**src/rtl/gray_counter_sync.sv**
```systemverilog
// Fully synchronous up/down Gray-code counter with parallel Gray load,
// wrap or saturate at terminal count, and a sticky overflow flag.
module gray_counter_sync #(
  parameter int WIDTH = 4,
  parameter bit WRAP  = 1'b1
) (
  input  logic             CLK,
  input  logic             RST,
  input  logic             EN,
  input  logic             UP,
  input  logic             LD,
  input  logic [WIDTH-1:0] D,
  output logic [WIDTH-1:0] G,
  output logic [WIDTH-1:0] B,
  output logic             TC,
  output logic             OVF
);

  localparam logic [WIDTH-1:0] ALL_ONES = '1;
  localparam logic [WIDTH-1:0] ZERO     = '0;
  localparam logic [WIDTH-1:0] ONE      = {{(WIDTH-1){1'b0}}, 1'b1};

  logic [WIDTH-1:0] b_q, b_d;
  logic [WIDTH-1:0] g_q, g_d;
  logic             ovf_q, ovf_d;
  logic             tc;

  function automatic logic [WIDTH-1:0] gray2bin(input logic [WIDTH-1:0] gv);
    logic [WIDTH-1:0] bv;
    bv[WIDTH-1] = gv[WIDTH-1];
    for (int i = WIDTH - 2; i >= 0; i--) begin
      bv[i] = bv[i+1] ^ gv[i];
    end
    return bv;
  endfunction

  assign tc = (UP && (b_q == ALL_ONES)) || (!UP && (b_q == ZERO));

  always_comb begin
    b_d   = b_q;
    g_d   = g_q;
    ovf_d = ovf_q;
    if (LD) begin
      b_d   = gray2bin(D);
      g_d   = D;
      ovf_d = 1'b0;
    end else if (EN) begin
      if (tc) begin
        ovf_d = 1'b1;
        // Saturate mode leaves b_d at b_q, so the Gray code holds as well.
        if (WRAP) begin
          b_d = UP ? ZERO : ALL_ONES;
        end
      end else begin
        b_d = UP ? (b_q + ONE) : (b_q - ONE);
      end
      g_d = b_d ^ (b_d >> 1);
    end
  end

  always_ff @(posedge CLK) begin
    if (RST) begin
      b_q   <= ZERO;
      g_q   <= ZERO;
      ovf_q <= 1'b0;
    end else begin
      b_q   <= b_d;
      g_q   <= g_d;
      ovf_q <= ovf_d;
    end
  end

  assign G   = g_q;
  assign B   = b_q;
  assign TC  = tc;
  assign OVF = ovf_q;

endmodule

```
**config.mk**
```make
export PLATFORM = asap7
export DESIGN_NAME = gray_counter_sync
export DESIGN_NICKNAME = d
export VERILOG_FILES = /design/src/rtl/gray_counter_sync.sv
export SDC_FILE = /design/constraint.sdc
export NUM_CORES = 1
export LEC_CHECK = 0
export BUFFER_PORTS_ARGS = -buffer_cell BUFx2_ASAP7_75t_R
export CORE_MARGIN = 1
export CORE_UTILIZATION = 50
export CORNER = TC
export DETAILED_ROUTE_END_ITERATION = 8
export GPL_ROUTABILITY_DRIVEN = 0
export GPL_TIMING_DRIVEN = 0
export HOLD_SLACK_MARGIN = 12.0
export PLACE_DENSITY = 0.78
export SLEW_MARGIN = 20
export SYNTH_ARGS = -nofsm -noshare
export SYNTH_HDL_FRONTEND = slang
export SYNTH_SLANG_ARGS = --single-unit
```
**constraint.sdc**
```tcl
# times in ps, capacitances in fF
create_clock -name CLK -period 290 [get_ports CLK]
set_input_delay 0 -clock CLK [delete_from_list [all_inputs] [get_ports CLK]]
set_output_delay 0 -clock CLK [all_outputs]
set_load 0.5 [all_outputs]
```
# Yosys cells after proc, flatten, opt, wreduce, memory -nomap -nowiden
# Cells that the tools add are included.
# totals
ff_bits	9
output_inout_bits	10
# op_classes
addsub	2
eq_ne	1
mux	9
bitwise_logic	4
reduce_logical	8
# op_table
operator	n
4-bit 2-to-1 mux	9
4-bit by 1-bit adder with 4-bit output, second input constant	1
4-bit == test, second input constant	1
4-bit zero test	1
4-bit by 1-bit subtractor with 4-bit output, second input constant	1
4-bit by 3-bit XOR with 4-bit output	1
1-bit XOR	3
1-bit logical AND	2
2-bit AND reduction	1
2-bit nonzero test	1
2-bit OR reduction	1
1-bit zero test	1
1-bit logical OR	1

# Depth between registers and ports, before layout
# Gate-level depths: netlist of the first run.
# depth
ltp_word	9
mapped_depth	7
mapped_depth_nobuf	7

# Worst setup path after synthesis of the first run
# Ideal clock, no wire load.
# synth_path
path_kind	register -> register
from	reg b_q[1], in the netlist B[1]
to	reg g_q[1], in the netlist G[1]
setup_ps	6.8
arrival_time_ps	263.5
required_ps	283.2
path_slack_ps	19.7
path_stages_with_launch	8
path_buffers	0
period_less_slack_ps	270.3
path_cell_list	DFFHQNx1 -> INVx2 -> FAx1 -> XNOR2x1 -> XNOR2x1 -> XOR2x2 -> OR3x1 -> OA211x2
# synth_via
elab_chain_len	9
elab_cells_between_ends	14
classes_between	add/sub: 2; eq/ne: 1; mux: 6; bitwise: 1; reduce/logical: 4
# synth_rtl
element	line_no	rtl
from (decl)	23	logic [WIDTH-1:0] b_q, b_d;
from (signal assigned)	63	b_q <= ZERO;
from (signal assigned)	67	b_q <= b_d;
parallel branches: the longest is 3 deep, another holds 4-bit by 1-bit subtractor with 4-bit output	-	
4-bit 2-to-1 mux *	48	if (tc) begin
4-bit 2-to-1 mux *	47	end else if (EN) begin
4-bit 2-to-1 mux *	43	if (LD) begin
4-bit by 3-bit XOR with 4-bit output *	57	g_d = b_d ^ (b_d >> 1);
4-bit 2-to-1 mux *	47	
4-bit 2-to-1 mux *	43	
to (signal assigned)	68	g_q <= g_d;
to (decl)	24	logic [WIDTH-1:0] g_q, g_d;
# Every way passes the cells marked *. The select of a mux whose other input is x is not followed.
# A chain may end at the register's enable or synchronous reset.

# Worst setup path after layout of the first run
# Ends and elaborated chain as after synthesis.

==> results.sh, run 1 <==
export IMPL_status="finished, final reports clean"
export IMPL_yosysMostFrequentCell="INVx1"
export IMPL_place_ws_ps=5.63
export IMPL_grt_pass1_wl_um=266
export IMPL_worstPathRequired_ps=323
export IMPL_cts_clk_slew_worst_paths_ps=17
export IMPL_wire_per_inst_um=1.25
export IMPL_synth_top_cells_by_count="INVx1, DFFHQNx1, OA211x2"
export IMPL_drt_initial_drc_count=19
export IMPL_cap_viol_max_count=0
export IMPL_fin_hold_ws_ps=13.1
export IMPL_placed_cells=115
export IMPL_fin_area_um2=11.7
export IMPL_place_hpwl_um=125
export IMPL_slew_viol_final=0
export IMPL_grt_pass1_vias=664
export IMPL_synth_distinct_cells=26
export IMPL_fin_util_pct=70.3
export IMPL_drive_above_1_share_pct=61.6
export IMPL_synth_area_um2=8.59
export IMPL_clkLatencyLatePin_ps=38
export IMPL_p_total_mw=0.108
export IMPL_yosysWarningCount=1
export IMPL_clock_sinks=8
export IMPL_ant_nets=0
export IMPL_io_buffers=16
export IMPL_gr_usage_all_layers_pct=5.60
export IMPL_synth_seq_area_share_pct=27.2
export IMPL_m3WireLength_um=76
export IMPL_n_fill_cell=104
export IMPL_die_h_um=6.14
export IMPL_fmax_mhz=3560
export IMPL_power_density_nw_per_um2=9230
export IMPL_wl_m2_um=57
export IMPL_crit_arrival_ps=314
export IMPL_rsz0062_at_grt="no"
export IMPL_grt_max_degree=11
export IMPL_worst_slack_ps=9.34
export IMPL_p_leak_nw=9.35
export IMPL_fin_crit_ps=281
export IMPL_route_m4_wl_um=17
export IMPL_clk_path_buf_depth=2
export IMPL_synth_avg_cell_area_um2=0.124
export IMPL_synth_area_leaders="DFFHQNx1, OA211x2, XNOR2x2"
export IMPL_postSynthNetCount=79
export IMPL_finalSetupViolCount=0
export IMPL_synth_top_area_share_pct=27.2
export IMPL_worst_pin_slew_ps=66.2
export IMPL_vias=729
export IMPL_fin_tns_setup_ps=0
export IMPL_rrSetupSlack_ps=9
export IMPL_hold_viol_final=0
export IMPL_numCtsBuffers=3
export IMPL_cts_root_buf="BUFx2"
export IMPL_die_w_um=6.14
export IMPL_syn_inst=69
export IMPL_min_period_over_period_pct=96.8
export IMPL_start_kind="flop"
export IMPL_rows=15
export IMPL_seq_area_um2=2.33
export IMPL_final_net_count=111
export IMPL_dpl_cell_area_um2=10.6
export IMPL_critPathMaxFanout=4
export IMPL_ir_drop_mv=2.25
export IMPL_cts_tree="built"
export IMPL_end_kind="flop"
export IMPL_syn_to_final_growth_pct=36.0
export IMPL_viasPerCell=5.65
export IMPL_start_util_pct=51.7
export IMPL_slew_headroom_pct=79.3
export IMPL_diodes=0
export IMPL_core_area_um2=16.6
export IMPL_first_pass_iters=2
export IMPL_ioPinCount=19
export IMPL_cts_repair_resize_count=0
export IMPL_die_area_um2=37.7
export IMPL_synth_flop_cell="DFFHQNx1"
export IMPL_multi_input_area_um2=5.41
export IMPL_fin_cells=129
export IMPL_cts_max_level=1
export IMPL_ys_ff_latch=8
export IMPL_async_flop_share_pct=0
export IMPL_overflow=0
export IMPL_clock_skew_ps=2.15
export IMPL_hold_path_class="input pin to flop"
export IMPL_drt_wl_total_um=161
export IMPL_worstSetupPathType="flop to flop"
export IMPL_yosys_area_top_type="DFFHQNx1"
export IMPL_drc=0
[where the power goes]
| group | internal [mW] | switching (mW) | total (mW) |
|---|---|---|---|
| clock | 0.0106 | 0.0114 | 0.0220 |
| sequential | 0.0370 | 0.00334 | 0.0403 |
| combinational | 0.0267 | 0.0188 | 0.0455 |
[worst max-delay path, cell delays in order (launching register included)]
cell      delay (ps)
DFFHQNx1          67
INVx2             19
FAx1              33
XNOR2x1           30
XNOR2x1           30
XOR2x2            32
OR3x1             28
OA211x2           35
[kinds of logic (layout without fill, tap and decap cells)]
| kind of cell | after synthesis | after routing | share of synthesized area, % |
|---|---|---|---|
| DFF | 8 | 8 | 27.2 |
| xor gates and xnor gates | 8 | 8 | 15.3 |
| and+or+nand+nor | 19 | 19 | 23.8 |
| buffers and inverters | 16 | 46 | 9.85 |
| AOI/OAI and AO/OA | 17 | 17 | 21.6 |
| adders and majority gates | 1 | 1 | 2.38 |
[state kept, by name (all words and copies together), names as in the netlist]
signal  cells
B           4
G           3
OVF         1
[routing by layer]
metal / global-route usage (%) / share of wire [%] / vias up
M5: 2.79 / 6.2 / 0
M2: 11.7 / 35 / 384
M3: 10.8 / 47 / 44
M7: 0 / 0 / -
M6: 0 / 0 / 0
M4: 2.25 / 11 / 14
M1: - / - / 287
[cells in the final DEF, fill, tap and decap left out, types with 3 or more instances in the layout]
master	n
AND2x2	3
AO21x1	5
BUFx2	31
DFFHQNx1	8
INVx1	9
INVx2	4
OA211x2	6
OR3x1	4
XNOR2x2	4
[worst paths after layout]
path,cells after the start,from,to
setup / recovery,7,B[1],G[1]
hold / removal,3,D[1],G[1]
setup reg to reg,7,B[1],G[1]
hold reg to reg,3,OVF,OVF
[timing repair]
item	4_1_cts	5_1_grt
endpoints found under the setup margin	0	1
hold buffers	9	0
setup buffers	0	2
hold endpoints to repair	6	0
[area by class of cell]
type / count / area share, %
timing repair buffer: 27 / 17.1
buffer: 3 / 1.87
tap: 30 / 7.49
inverter: 13 / 5.37
multi-input combinational: 45 / 46.3
sequential: 8 / 20.0
clock buffer: 3 / 1.87
Power figures use the tool's default switching activity.
==> inputs of run 2 (changes only) <==
CTS_BUF_LIST = BUFx8_ASAP7_75t_R   (was unset)
==> results.sh, run 2 (synthesis gave the netlist of run 1 again) <==
export IMPL_drt_wl_total_um=169
export IMPL_r2r_start="B[1]"
export IMPL_hold_viol_final=0
export IMPL_die_area_um2=37.7
export IMPL_die_h_um=6.14
export IMPL_place_hpwl_um=125
export IMPL_io_buffers=16
export IMPL_numCtsBuffers=3
export IMPL_ioPinCount=19
export IMPL_cp_common_cell="XNOR2x1"
export IMPL_grt_max_degree=11
export IMPL_start_util_pct=51.7
export IMPL_first_pass_iters=2
export IMPL_worstHoldStart="EN"
export IMPL_gr_usage_all_layers_pct=6.14
export IMPL_finalSetupViolCount=0
export IMPL_fmax_mhz=3550
export IMPL_seq_area_um2=2.33
export IMPL_ant_nets=0
export IMPL_overflow=0
export IMPL_start_kind="flop"
export IMPL_diodes=0
export IMPL_power_frac_clock_pct=35.2
export IMPL_p_int_mw=0.0992
export IMPL_fin_util_pct=73.0
export IMPL_p_leak_nw=10.0
export IMPL_cp_slowest_cell="DFFHQNx1"
export IMPL_drt_initial_drc_count=13
export IMPL_cts_clk_slew_worst_paths_ps=10
export IMPL_viasPerCell=5.77
export IMPL_fin_tns_setup_ps=0
export IMPL_reg2regPathDepth=7
export IMPL_cts_max_level=1
export IMPL_wire_per_inst_um=1.29
export IMPL_drc=0
export IMPL_min_period_over_period_pct=97.1
export IMPL_syn_to_final_growth_pct=41.3
export IMPL_power_frac_comb_pct=34.5
export IMPL_rrSetupSlack_ps=8
export IMPL_ir_drop_mv=2.53
export IMPL_largest_reg_flops=4
export IMPL_cts_root_buf="BUFx8"
export IMPL_slowest_delay_ps=65
export IMPL_status="finished, final reports clean"
export IMPL_hold_path_end="OVF"
export IMPL_clkLatencyLatePin_ps=41
export IMPL_fin_crit_ps=282
export IMPL_rsz0062_at_grt="no"
export IMPL_place_ws_ps=5.63
export IMPL_end_kind="flop"
export IMPL_power_density_nw_per_um2=11000
export IMPL_hold_depth=3
export IMPL_layout_commonest_cell="BUFx2"
export IMPL_path_buf_inv=1
export IMPL_crit_family="XOR/XNOR gates"
export IMPL_switching_share_pct=25.9
export IMPL_clk_path_buf_depth=2
export IMPL_multi_input_area_um2=5.41
export IMPL_grt_pass1_wl_um=282
export IMPL_die_w_um=6.14
export IMPL_final_cell_mix="BUFx2, INVx1, DFFHQNx1"
export IMPL_vias=756
export IMPL_worst_pin_slew_ps=66.6
export IMPL_grt_pass1_vias=704
export IMPL_critPathMaxFanout=4
export IMPL_p_sw_mw=0.0347
export IMPL_crit_chain="INVx2 > FAx1 > XNOR2x1 > XNOR2x1 > XOR2x2 > OR3x1 > OA211x2"
export IMPL_crit_arrival_ps=318
export IMPL_final_net_count=113
export IMPL_cap_viol_max_count=0
export IMPL_core_area_um2=16.6
export IMPL_r2r_end="G[1]"
export IMPL_clock_skew_ps=0.563
export IMPL_clock_sinks=8
export IMPL_slew_viol_final=0
export IMPL_cts_tree="built"
export IMPL_n_fill_cell=97
export IMPL_worstPathRequired_ps=327
export IMPL_slew_headroom_pct=79.2
export IMPL_worst_slack_ps=8.32
export IMPL_worstSetupPathType="flop to flop"
export IMPL_placed_cells=115
export IMPL_rows=15
export IMPL_pwr_share_seq_pct=30.3
export IMPL_hold_path_class="input pin to flop"
export IMPL_drive_above_1_share_pct=62.4
export IMPL_fin_cells=131
-- run 2: layout make-up --
type	instances	area share [%]
inverter	13	5.17
sequential	8	19.2
tap	30	7.21
buffer	3	1.80
clock buffer	3	4.33
timing repair buffer	29	17.7
multi-input combinational	45	44.6
-- run 2: how the worst max path moves through the flow --
| stage | from | slack [ps] | cells past startpoint | to |
|---|---|---|---|---|
| 6_report | B[1] | 8 | 7 | G[1] |
| 2_1_floorplan | B[1] | 20 | 7 | G[1] |
| 3_3_place_gp | B[1] | 9 | 7 | G[1] |
| 3_5_place_dp | B[1] | 6 | 7 | G[1] |
| 5_1_grt | B[1] | 2 | 7 | G[1] |
| 4_1_cts | B[1] | 4 | 7 | G[1] |
-- run 2: layer usage --
layer  track usage, %  routed length [µm]  share of wire, %  vias to the layer above
M1                  -                   -                 -                      292
M2               11.8                  59                35                      402
M3               12.3                  81                48                       45
M4               2.96                  18                11                       17
M5               3.03                  10               5.9                        0
M6                  0                   0                 0                        0
M7                  0                   0                 0                        -
-- run 2: power groups by stage --
stage	clock (mW)	sequential (mW)	combinational, mW
detailed placement	0	0.0415	0.0415
floorplan	0	0.0411	0.0328
finish	0.0472	0.0406	0.0462
CTS	0.0472	0.0407	0.0447
global route	0.0485	0.0408	0.0483
global placement	0	0.0414	0.0413
-- run 2: worst min-delay path, cell delays in order --
cell and delay (ps):
BUFx2 25, AO21x1 25, AND3x2 17
-- run 2: timing repair --
item	in CTS	in global routing
setup buffers	0	2
hold buffers	11	0
hold endpoints to repair	7	0
endpoints found under the setup margin	0	1
gates resized for setup	0	0
-- run 2: through the flow --
stage | hold slack (ps) | power, mW | area (µm²)
floorplan | 11.3 | 0.0738 | 8.59
global placement | 31.4 | 0.0827 | 10.6
detailed placement | 31.4 | 0.0830 | 10.6
CTS | 14.4 | 0.133 | 12.0
global route | 16.6 | 0.138 | 12.1
finish | 14.1 | 0.134 | 12.1
==> inputs of run 3 (changes only) <==
CELL_PAD_IN_SITES_DETAIL_PLACEMENT = 1   (was unset)
CELL_PAD_IN_SITES_GLOBAL_PLACEMENT = 2   (was unset)
CORE_UTILIZATION = 33   (was 50)
PLACE_DENSITY = unset   (was 0.78)
PLACE_DENSITY_LB_ADDON = 0.1   (was unset)
==> results.sh, run 3 (synthesis gave the netlist of run 1 again) <==
export IMPL_crit_arrival_ps=314
export IMPL_clk_path_buf_depth=2
export IMPL_drc=0
export IMPL_grt_pass1_vias=750
export IMPL_reg2regPathDepth=7
export IMPL_cp_slowest_cell="DFFHQNx1"
export IMPL_drive_above_1_share_pct=62.4
export IMPL_fmax_mhz=3610
export IMPL_fin_tns_setup_ps=0
export IMPL_start_util_pct=35.2
export IMPL_worst_pin_slew_ps=64.8
export IMPL_worstSetupPathType="flop to flop"
export IMPL_fin_crit_ps=277
export IMPL_n_fill_cell=192
export IMPL_worstHoldStart="D[0]"
export IMPL_grt_max_degree=11
export IMPL_r2r_end="G[1]"
export IMPL_hold_viol_final=0
export IMPL_first_pass_iters=2
export IMPL_fin_area_um2=12.3
export IMPL_slowest_delay_ps=65
export IMPL_slew_viol_final=0
export IMPL_place_hpwl_um=145
export IMPL_cap_viol_max_count=0
export IMPL_ir_drop_mv=4.26
export IMPL_critPathMaxFanout=4
export IMPL_end_kind="flop"
export IMPL_cts_clk_slew_worst_paths_ps=10
export IMPL_syn_to_final_growth_pct=43.6
export IMPL_die_area_um2=50.4
export IMPL_status="finished, final reports clean"
export IMPL_cts_repair_resize_count=0
export IMPL_drt_initial_drc_count=20
export IMPL_min_period_over_period_pct=95.6
export IMPL_path_depth=7
export IMPL_numCtsBuffers=3
export IMPL_hold_depth=3
export IMPL_rows=18
export IMPL_clock_skew_ps=0.663
export IMPL_rsz0062_at_grt="no"
export IMPL_vias=716
export IMPL_path_buf_inv=1
export IMPL_clock_sinks=8
export IMPL_finalSetupViolCount=0
export IMPL_dpl_cell_area_um2=10.8
export IMPL_core_area_um2=24.4
export IMPL_r2r_start="B[1]"
export IMPL_overflow=0
export IMPL_wire_per_inst_um=1.40
export IMPL_layout_commonest_cell="BUFx2"
export IMPL_gr_usage_all_layers_pct=5.25
export IMPL_drt_wl_total_um=192
export IMPL_die_w_um=7.10
export IMPL_final_net_count=113
export IMPL_slew_headroom_pct=79.8
export IMPL_viasPerCell=5.23
export IMPL_cts_tree="built"
export IMPL_io_buffers=16
export IMPL_cts_root_buf="BUFx8"
export IMPL_ant_nets=0
export IMPL_largest_reg_flops=4
export IMPL_crit_family="XOR/XNOR gates"
export IMPL_clkLatencyLatePin_ps=41
export IMPL_grt_pass1_wl_um=330
export IMPL_worstPathRequired_ps=327
export IMPL_final_cell_mix="BUFx2, INVx1, DFFHQNx1"
export IMPL_die_h_um=7.10
export IMPL_power_density_nw_per_um2=10900
export IMPL_hold_path_end="G[0]"
export IMPL_crit_chain="INVx2 > FAx1 > XNOR2x1 > XNOR2x1 > XOR2x2 > OR3x1 > OA211x2"
export IMPL_hold_path_class="input pin to flop"
export IMPL_ioPinCount=19
export IMPL_cts_max_level=1
export IMPL_p_leak_nw=10.1
export IMPL_rrSetupSlack_ps=13
export IMPL_start_kind="flop"
export IMPL_cp_common_cell="XNOR2x1"
export IMPL_diodes=0
==> run 3: layout make-up <==
type	count	area, µm²	share of cell area (%)
Inverter	13	0.627	5.08
Buffer	3	0.219	1.77
Clock buffer	3	0.525	4.26
Tap cell	36	1.05	8.51
Sequential cell	8	2.33	18.9
Timing Repair Buffer	29	2.17	17.6
Multi-Input combinational cell	45	5.41	43.9
==> run 3: tightest hold or removal path: stages <==
cell and delay (ps):
BUFx2 15, BUFx2 19, OA211x2 31
==> run 3: worst max path at each step <==
stage | startpoint | endpoint | slack (ps)
6_report | B[1] | G[1] | 13
5_1_grt | B[1] | G[1] | 3
4_1_cts | B[1] | G[1] | 3
3_5_place_dp | B[1] | G[1] | 5
3_3_place_gp | B[1] | G[1] | 3
2_1_floorplan | B[1] | G[1] | 20
==> run 3: what timing repair did <==
action | 4_1_cts | 5_1_grt
hold endpoints to repair | 7 | 0
endpoints found under the setup margin | 0 | 1
setup buffers | 0 | 4
hold buffers | 9 | 0
==> run 3: per-stage QoR <==
stage / hold slack, ps / util (%) / total power [mW] / cells / setup slack (ps)
global route: 12.9 / 50.5 / 0.139 / 137 / 2.55
finish: 11.7 / 50.5 / 0.135 / 137 / 12.7
detailed placement: 31.7 / 44.3 / 0.0837 / 121 / 4.57
floorplan: 11.3 / - / 0.0738 / 69 / 19.7
global placement: 31.7 / 44.3 / 0.0836 / 121 / 3.25
CTS: 12.0 / 49.1 / 0.133 / 133 / 2.53
==> run 3: report_power, final <==
group	total (mW)	leakage (nW)	internal [mW]	switching [mW]
registers	0.0404	1.81	0.0372	0.00316
logic	0.0473	7.61	0.0278	0.0195
clock network	0.0469	0.716	0.0349	0.0120
total	0.135	10.1	0.0999	0.0347
==> run 3: metal layers <==
metal	share of wire, %	up-vias	track usage [%]	routed length [µm]
M7	0	-	0	0
M6	0	0	0	0
M5	3.6	0	1.88	7
M4	6.3	15	2.75	12
M3	50	24	10.3	96
M2	40	387	10.8	76
M1	-	290	-	-
